File: src/rtl/eval_buffer_pkg.sv
`default_nettype none
// ============================================================================
//  Module      : eval_buffer_pkg
//  Description : Shared helpers for the evaluation-fabric elastic buffers:
//                counter/pointer width sizing and circular pointer increment
//                that also works for queue depths that are not powers of two.
//  Revision    : 1.0  initial release
// ============================================================================
package eval_buffer_pkg;

    // Pointers are at least one bit wide, even for a single-entry queue.
    localparam int unsigned c_min_ptr_width = 1;

    // Width needed to hold an occupancy from 0 to depth inclusive.
    function automatic int unsigned count_width(input int unsigned depth);
        return $clog2(depth + 1);
    endfunction

    // Width needed to index depth entries.
    function automatic int unsigned ptr_width(input int unsigned depth);
        return (depth > 1) ? $clog2(depth) : c_min_ptr_width;
    endfunction

    // Advance a circular pointer, wrapping from depth-1 back to 0.
    function automatic int unsigned ptr_inc(input int unsigned ptr, input int unsigned depth);
        return (ptr >= depth - 1) ? 0 : ptr + 1;
    endfunction

endpackage
`default_nettype wire

File: src/rtl/eval_elastic_buffer.sv
`default_nettype none
// ============================================================================
//  Module      : eval_elastic_buffer
//  Description : WIDTH-bit, DEPTH-entry circular-queue elastic buffer with
//                valid/ready on both sides. FLOW=1 adds a zero-latency
//                bypass from enqueue to dequeue while the queue is empty.
//  Revision    : 1.0  initial release
// ============================================================================
module eval_elastic_buffer
    import eval_buffer_pkg::*;
#(
    parameter int unsigned WIDTH = 1,
    parameter int unsigned DEPTH = 2,
    parameter int unsigned FLOW  = 0
) (
    input  logic                           clock,
    input  logic                           reset_n,
    input  logic                           enq_valid,
    output logic                           enq_ready,
    input  logic [WIDTH-1:0]               enq_bits,
    output logic                           deq_valid,
    input  logic                           deq_ready,
    output logic [WIDTH-1:0]               deq_bits,
    output logic [count_width(DEPTH)-1:0]  count
);

    localparam int unsigned c_cnt_w = count_width(DEPTH);
    localparam int unsigned c_ptr_w = ptr_width(DEPTH);
    localparam bit          c_flow  = (FLOW != 0);

    logic [WIDTH-1:0]   r_mem [DEPTH];
    logic [c_ptr_w-1:0] r_wr_ptr;
    logic [c_ptr_w-1:0] r_rd_ptr;
    logic [c_cnt_w-1:0] r_count;

    logic w_empty;
    logic w_full;
    logic w_bypass;
    logic w_enq_fire;
    logic w_store;
    logic w_deq_store;

    // Ready depends only on stored occupancy, so there is no path from deq_ready.
    assign w_empty    = (r_count == '0);
    assign w_full     = (r_count == c_cnt_w'(DEPTH));
    assign enq_ready  = !w_full;

    // In FLOW mode an empty queue forwards the producer straight to the consumer.
    assign deq_valid  = !w_empty || (c_flow && enq_valid);
    assign deq_bits   = (c_flow && w_empty) ? enq_bits : r_mem[r_rd_ptr];

    // A bypassed item is consumed in flight and never touches storage.
    assign w_bypass    = c_flow && w_empty && enq_valid && deq_ready;
    assign w_enq_fire  = enq_valid && enq_ready;
    assign w_store     = w_enq_fire && !w_bypass;
    assign w_deq_store = deq_valid && deq_ready && !w_empty;

    assign count = r_count;

    // Payload storage: written on stored enqueues only; contents are not reset.
    always_ff @(posedge clock) begin
        if (w_store) begin
            r_mem[r_wr_ptr] <= enq_bits;
        end
    end

    // Pointer and occupancy bookkeeping; a reset discards everything stored.
    always_ff @(posedge clock) begin
        if (!reset_n) begin
            r_wr_ptr <= '0;
            r_rd_ptr <= '0;
            r_count  <= '0;
        end else begin
            if (w_store) begin
                r_wr_ptr <= c_ptr_w'(ptr_inc(32'(r_wr_ptr), DEPTH));
            end
            if (w_deq_store) begin
                r_rd_ptr <= c_ptr_w'(ptr_inc(32'(r_rd_ptr), DEPTH));
            end
            case ({w_store, w_deq_store})
                2'b10:   r_count <= r_count + 1'b1;
                2'b01:   r_count <= r_count - 1'b1;
                default: r_count <= r_count;
            endcase
        end
    end

endmodule
`default_nettype wire

File: config.mk
export PLATFORM = ihp-sg13g2
export DESIGN_NAME = eval_elastic_buffer
export DESIGN_NICKNAME = d
export VERILOG_FILES = /design/src/rtl/eval_buffer_pkg.sv /design/src/rtl/eval_elastic_buffer.sv
export SDC_FILE = /design/constraint.sdc
export NUM_CORES = 1
export LEC_CHECK = 0
export BUFFER_PORTS_ARGS = -buffer_cell sg13g2_buf_2
export CAP_MARGIN = 30
export CORE_AREA = 18 18 81 84
export DETAILED_ROUTE_END_ITERATION = 10
export DIE_AREA = 0 0 99 102
export GPL_TIMING_DRIVEN = 0
export SLEW_MARGIN = 40
export SYNTH_ARGS = -nofsm -noshare
export SYNTH_HDL_FRONTEND = slang
export SYNTH_SLANG_ARGS = --single-unit
File: constraint.sdc
create_clock -name clock -period 1.65 [get_ports clock]
set_input_delay 0.0825 -clock clock [delete_from_list [all_inputs] [get_ports clock]]
set_output_delay 0.0825 -clock clock [all_outputs]
set_load 0.02 [all_outputs]
==> results.toml, run 1 <==
[outcome]
status = "finished, final reports clean"

[yosys]
synth_seq_cells = 7
synth_area_leader_cell = "dfrbpq_1"
synthTopCellsByArea = "dfrbpq_1 (54%), mux2_1 (11%), a21oi_1 (5.7%), nand3_1 (4.3%), a21o_1 (4.0%)"
ys_types = 15
ys_top_cells_by_count = "dfrbpq_1 (7), a21oi_1 (4), mux2_1 (4)"
syn_area_um2 = 633
yosysMostFrequentCell = "dfrbpq_1"
synth.avg_cell_area_um2 = 18.6
synth.top_cell.area_share_pct = 54.2
yosysWarnings = 1
syn_inst = 34
synth_flop_cell = "dfrbpq_1"
yosysSeqAreaShare_pct = 54.2

[power]
cellPowerDensity_nw_per_um2 = 488
p_leak_nw = 201
finalPower_mw = 0.386
peakVddDrop_mv = 2.59

[route]
wl_metal3_um = 404
routedWlPerCell_um = 19.5
drc = 0
ant_nets = 0
dr.pass1.iters = 2
metal2Wirelength_um = 621
wl_mm = 1.03
drtIter0Drc = 16
vias = 254
wl_metal4_um = 7
avgViaCountPerCell = 4.79
topRoutingLayerUsed = "Metal4"

[clocking]
clk_path_buf_depth = 2
cts_root_buf = "buf_2"
cts_hold_buf = 0
cts_tree = "built"
path_clk_slew_ps = 40
cts_setup_buffers = 0
cts_htree_levels = 1
numCtsBuffers = 3
clock_sinks = 7
clock_latency_ps = 150
cts_resized = 0

[grt]
grtUsageTotal_pct = 1.67
grt_pass1_wl_mm = 1.68
grt_max_degree = 9
grt_pass1_vias = 275
antenna_found_initial = 0
overflow = 0

[sta]
layout_setup_ws_ps = 855
slew-limit-headroom_pct = 94.4
slew_viol_final = 0
fanout_violations = 0
fin_tns_setup_ps = 0
min_period_over_period_pct = 48.2
setup_viol = 0
hold_violations = 0
max_freq_ghz = 1.26
fin_hold_ws_ps = 134
rsz0062_at_grt = "no"
post-route-min-period_ps = 795
fin_skew_ps = 2.97
worst_pin_slew_ps = 142

[die]
taps = 0
coreArea_um2 = 4010
die_y_um = 102
die-area_um2 = 10100
row_count = 17
die_w_um = 99
start_util_pct = 15.8
io_pins = 10

[critical_path]
critPathMaxFanout = 8
path_class = "flop to flop"
cp.required_ps = 1680
end_kind = "flop"
start_kind = "flop"
crit_start = "count[0]$_SDFFE_PN0P_"
arrival_ps = 830
r2r_start = "count[0]$_SDFFE_PN0P_"

[job]
drv_cap = 0

[place]
place_hpwl_um = 856
portBuffers = 9
dp_slack_ps = 861
place_area_um2 = 758
gp_congestion = 0.467

[cells_and_area]
diodes = 0
fin_nets = 59
finish.instance_area_um2 = 791
area_growth_pct = 24.9
drive_gt1_share_pct = 26.4

[min_path]
hp-start = "enq_bits"
hp-class = "input pin to flop"
==> area by class of cell <==
| class | instances | area [um2] |
|---|---|---|
| Multi-Input combinational cell | 24 | 272 |
| Inverter | 2 | 10.9 |
| Clock buffer | 3 | 27.2 |
| Sequential cell | 7 | 343 |
| Clock inverter | 1 | 5.44 |
| Tie cell | 7 | 50.8 |
| Timing Repair Buffer | 9 | 81.6 |
| Fill cell | 296 | 3220 |
==> placed cells by master, fill, tap and decap left out, drive strengths merged, types with 2 or more instances in the layout <==
cell type   n
a21o        2
buf        12
nor2        3
inv         3
nand3       3
nand2b      3
mux2        4
a21oi       4
tiehi       7
dfrbpq      7
==> power breakdown <==
part	switching (mW)	internal (mW)	total, mW
Sequential	0.00765	0.253	0.260
Clock	0.0373	0.0376	0.0751
Combinational	0.0237	0.0270	0.0507
==> logic make-up (layout without fill, tap and decap cells) <==
| family | after synthesis | count (layout) | synth area share [%] |
|---|---|---|---|
| simple gates | 12 | 12 | 18.1 |
| compound gates | 7 | 7 | 11.2 |
| flops | 7 | 7 | 54.2 |
| mux | 4 | 4 | 11.5 |
| buf+inv | 2 | 15 | 1.72 |
| other cells | 1 | 7 | 1.15 |
| xor+xnor | 1 | 1 | 2.29 |
==> final timing paths <==
kind,cells after the start,endpoint,slack (ps)
min,2,r_mem[0]$_DFFE_PP_,130
min reg2reg,1,r_mem[0]$_DFFE_PP_,320
max,3,r_mem[0]$_DFFE_PP_,850
max reg2reg,3,r_mem[0]$_DFFE_PP_,850
==> stage by stage <==
step | instances | utilization (%)
2_1_floorplan | 40 | -
3_3_place_gp | 49 | 18.9
3_5_place_dp | 49 | 18.9
4_1_cts | 53 | 19.7
5_1_grt | 53 | 19.7
6_report | 53 | 19.7
==> metal layers <==
layer	vias to the layer above	track usage, %
Metal1	151	-
Metal2	101	3.95
Metal3	2	2.82
Metal4	0	0
Metal5	-	0
==> critical path, stage by stage, from the launching register on <==
cell and delay [ps]:
dfrbpq_1 250, nand2b_2 150, nand3_1 130, mux2_1 150
(Power assumes the default switching activity.)
==> inputs of run 2 (changes only) <==
--- a/config.mk
+++ b/config.mk
@@ -5,6 +5,7 @@
 export SDC_FILE = /design/constraint.sdc
 export NUM_CORES = 1
 export LEC_CHECK = 0
+export ABC_AREA = 1
 export BUFFER_PORTS_ARGS = -buffer_cell sg13g2_buf_2
 export CAP_MARGIN = 30
 export CORE_AREA = 18 18 81 84
==> constraint.sdc (replaced) <==
create_clock -name clock -period 0.8 [get_ports clock]
set_input_delay 0.04 -clock clock [delete_from_list [all_inputs] [get_ports clock]]
set_output_delay 0.04 -clock clock [all_outputs]
set_load 0.02 [all_outputs]
==> results.toml, run 2 <==
[yosys]
yosysMostFrequentCell = "nand2_1"
synth.avg_cell_area_um2 = 14.4
synth.top_cell.area_share_pct = 50.8
yosysSeqAreaShare_pct = 50.8
synthTopCellsByArea = "dfrbpq_1 (51%), nand2_1 (15%), nor2_1 (7.5%), nand3_1 (5.4%), inv_1 (3.2%)"
synth_area_leader_cell = "dfrbpq_1"
ys_types = 13
ys_top_cells_by_count = "nand2_1 (14), dfrbpq_1 (7), nor2_1 (7)"
yosysWarnings = 1
syn_inst = 47
synth_seq_cells = 7
syn_area_um2 = 675
synth_flop_cell = "dfrbpq_1"

[route]
wl_metal3_um = 405
vias = 285
ant_nets = 0
wl_mm = 1.09
avgViaCountPerCell = 4.32
metal2Wirelength_um = 683
routedWlPerCell_um = 16.5
wl_metal4_um = 0
drtIter0Drc = 8
dr.pass1.iters = 2
drc = 0

[cells_and_area]
diodes = 0
final_common_cell = "nand2_1"
fin_util_pct = 20.8
finalNonFillerCells = 66
fin_nets = 72
mostFrequentLayoutCells = "nand2_1 (14), buf_2 (12), nor2_1 (7), dfrbpq_1 (7), tiehi (7)"
area_growth_pct = 23.4
finish.instance_area_um2 = 833
drive_gt1_share_pct = 27.3
fill_cells = 299

[critical_path]
end_kind = "output port"
start_kind = "flop"
arrival_ps = 630
cp.required_ps = 760
critPathMaxFanout = 6
path_class = "flop to output port"

[clocking]
clock_sinks = 7
cts_tree = "built"
cts_htree_levels = 1
path_clk_slew_ps = 50
clk_path_buf_depth = 2
cts_resized = 0
cts_root_buf = "buf_2"
cts_setup_buffers = 0
cts_hold_buf = 0
clock_latency_ps = 150
numCtsBuffers = 3

[sta]
rsz0062_at_grt = "no"
slew_viol_final = 0
fanout_violations = 0
min_period_over_period_pct = 83.4
fin_skew_ps = 6.17
hold_violations = 0
worst_pin_slew_ps = 133
post-route-min-period_ps = 667
fin_hold_ws_ps = 60.6
slew-limit-headroom_pct = 94.7
max_freq_ghz = 1.50
setup_viol = 0
fin_tns_setup_ps = 0
layout_setup_ws_ps = 133

[place]
portBuffers = 9
dp.cells = 62
dp_slack_ps = 146
place_hpwl_um = 926
place_area_um2 = 800
gp_congestion = 0.451

[die]
taps = 0
io_pins = 10
die_w_um = 99
start_util_pct = 16.8
die_y_um = 102
row_count = 17
coreArea_um2 = 4010
die-area_um2 = 10100

[grt]
grtUsageTotal_pct = 1.78
grt_pass1_wl_mm = 1.79
grt_max_degree = 7
use_metal2_pct = 4.56
busiest_layer = "Metal2"
grt_util_metal4_pct = 0
grt_pass1_vias = 287
use_metal3_pct = 2.75
overflow = 0
antenna_found_initial = 0

[job]
drv_cap = 0

[power]
p_leak_nw = 199
finalPower_mw = 0.793
cellPowerDensity_nw_per_um2 = 953
peakVddDrop_mv = 2.89

[min_path]
hp-class = "input pin to flop"

[outcome]
status = "finished, final reports clean"
==> run 2: worst paths after layout <==
kind | startpoint | endpoint | cells after the start | slack (ps)
hold / removal | reset_n | count[1]$_SDFFE_PN0P_ | 3 | 60
setup reg to reg | count[1]$_SDFFE_PN0P_ | r_rd_ptr$_SDFFE_PN0P_ | 5 | 140
hold reg to reg | r_mem[0]$_DFFE_PP_ | r_mem[0]$_DFFE_PP_ | 2 | 290
setup / recovery | count[1]$_SDFFE_PN0P_ | enq_ready | 2 | 130
==> run 2: layout make-up <==
type	instances	area, um2	share of cell area, %
Sequential cell	7	343	41.2
Multi-Input combinational cell	33	281	33.8
Timing Repair Buffer	9	81.6	9.80
Tie cell	7	50.8	6.10
Inverter	6	43.5	5.23
Clock buffer	3	27.2	3.27
Clock inverter	1	5.44	0.654
==> run 2: cells by family after synthesis <==
kind of cell	after synthesis	share of synthesized area, %
simple gates	29	34.1
compound gates	3	4.84
buf+inv	6	6.45
other cells	1	1.08
flops	7	50.8
mux	1	2.69
==> run 2: metal layers <==
metal | part of all wire, % | up-vias
Metal3 | 37 | 0
Metal4 | 0 | 0
Metal5 | 0 | -
Metal1 | - | 181
Metal2 | 63 | 104
==> run 2: critical path, cell delays in order (launching register included) <==
cell,delay [ps]
dfrbpq_1,260
nand2_2,100
buf_2,110
==> run 2: power breakdown <==
part	internal, mW	switching [mW]
combinational	0.0438	0.0578
clock	0.0777	0.0782
sequential	0.518	0.0181
==> inputs of run 3 (changes only) <==
--- a/config.mk
+++ b/config.mk
@@ -5,7 +5,7 @@
 export SDC_FILE = /design/constraint.sdc
 export NUM_CORES = 1
 export LEC_CHECK = 0
-export ABC_AREA = 1
+export ABC_AREA = 0
 export BUFFER_PORTS_ARGS = -buffer_cell sg13g2_buf_2
 export CAP_MARGIN = 30
 export CORE_AREA = 18 18 81 84
==> results.toml, run 3 (same netlist as run 1, synthesis figures left out) <==
[outcome]
status = "finished, final reports clean"

[clocking]
cts_tree = "built"
path_clk_slew_ps = 50
numCtsBuffers = 3
clock_latency_ps = 150
cts_root_buf = "buf_2"
clk_path_buf_depth = 2
clock_sinks = 7
cts_hold_buf = 0
cts_htree_levels = 1

[critical_path]
path_class = "flop to flop"
end_kind = "flop"
max_stage_delay_ps = 210
cp.required_ps = 830
critPathMaxFanout = 4
arrival_ps = 750
r2r_start = "count[0]$_SDFFE_PN0P_"
crit_slowest_cell = "dfrbpq_2"
path_cells = "buf_1 -> nand3b_1 -> a21o_1 -> a21oi_1"
start_kind = "flop"
crit_start = "count[0]$_SDFFE_PN0P_"

[grt]
grtUsageTotal_pct = 1.54
overflow = 0
grt_pass1_wl_mm = 1.48
antenna_found_initial = 0
grt_pass1_vias = 225
grt_max_degree = 9

[cells_and_area]
area_growth_pct = 28.9
final_common_cell = "buf_2"
fin_util_pct = 20.4
drive_gt1_share_pct = 28.6
diodes = 0
fin_nets = 62
finish.instance_area_um2 = 816
fill_cells = 296
mostFrequentLayoutCells = "buf_2 (12), tiehi (7), dfrbpq_1 (5)"

[sta]
max_freq_ghz = 1.40
slew-limit-headroom_pct = 95.3
fin_hold_ws_ps = 92.5
rsz0062_at_grt = "no"
post-route-min-period_ps = 715
fin_skew_ps = 4.00
fanout_violations = 0
setup_viol = 0
slew_viol_final = 0
fin_tns_setup_ps = 0
hold_violations = 0
min_period_over_period_pct = 89.4
worst_pin_slew_ps = 117

[route]
drc = 0
routedWlPerCell_um = 19.2
dr.pass1.iters = 2
vias = 272
ant_nets = 0
drtIter0Drc = 8
wl_mm = 1.07
avgViaCountPerCell = 4.86

[die]
taps = 0
die_y_um = 102
coreArea_um2 = 4010
die-area_um2 = 10100
row_count = 17
die_w_um = 99
start_util_pct = 15.8
io_pins = 10

[min_path]
hp-start = "enq_bits"
hp-class = "input pin to flop"

[place]
gp_congestion = 0.466
place_area_um2 = 762
portBuffers = 9

[power]
p_leak_nw = 200
finalPower_mw = 0.808
cellPowerDensity_nw_per_um2 = 989
peakVddDrop_mv = 4.62

[job]
drv_cap = 0
## run 3: cell count changes in the layout (fill, tap and decap cells not counted), sizes merged, moves of 2 or more
| cell | delta |
|---|---|
| nand2 | -16 |
| nor2 | -5 |
| inv | -4 |
| buf | +3 |
| mux2 | +3 |
| a21o | +2 |
| nand2b | +2 |
## run 3: what timing repair did
action / 4_1_cts / 5_1_grt
setup buffers: 0 / 3
setup endpoints to repair: 0 / 1
resized for setup: 0 / 0
## run 3: where the power goes
| group | total [mW] | internal [mW] | switching, mW |
|---|---|---|---|
| clock network | 0.159 | 0.0777 | 0.0808 |
| registers | 0.537 | 0.523 | 0.0141 |
| logic | 0.112 | 0.0596 | 0.0522 |
| total | 0.808 | 0.660 | 0.147 |
## run 3: metal layers
metal / track usage [%] / vias up / routed length, um
Metal3: 2.30 / 2 / 399
Metal1: - / 158 / -
Metal5: 0 / - / 0
Metal2: 4.04 / 112 / 661
Metal4: 0 / 0 / 12
## run 3: critical path, delay by kind of cell, from the launching register on
| family | cells | cell delay [ps] |
|---|---|---|
| and+or+nand+nor | 1 | 90 |
| DFF | 1 | 210 |
| AOI/OAI and AO/OA | 2 | 200 |
| buffers and inverters | 1 | 100 |
## run 3: worst paths after layout
check	slack (ps)	endpoint	cells after the start
hold / removal	90	r_mem[1]$_DFFE_PP_	2
setup / recovery	90	count[1]$_SDFFE_PN0P_	4
hold reg to reg	330	r_mem[0]$_DFFE_PP_	1
setup reg to reg	90	count[1]$_SDFFE_PN0P_	4
## run 3: per-stage QoR
| step | instances | worst slack [ps] |
|---|---|---|
| finish | 56 | 85.2 |
| global route | 56 | 30.9 |
| CTS | 53 | 40.0 |
| detailed placement | 49 | 66.2 |
| global placement | 49 | 77.0 |
| floorplan | 40 | 38.1 |
## run 3: final cells by class
| cell class | instances | area, um2 | area share, % |
|---|---|---|---|
| Timing Repair Buffer | 12 | 103 | 12.7 |
| Clock inverter | 1 | 5.44 | 0.667 |
| Tie cell | 7 | 50.8 | 6.22 |
| Sequential cell | 7 | 347 | 42.4 |
| Inverter | 2 | 10.9 | 1.33 |
| Multi-Input combinational cell | 24 | 272 | 33.3 |
| Clock buffer | 3 | 27.2 | 3.33 |
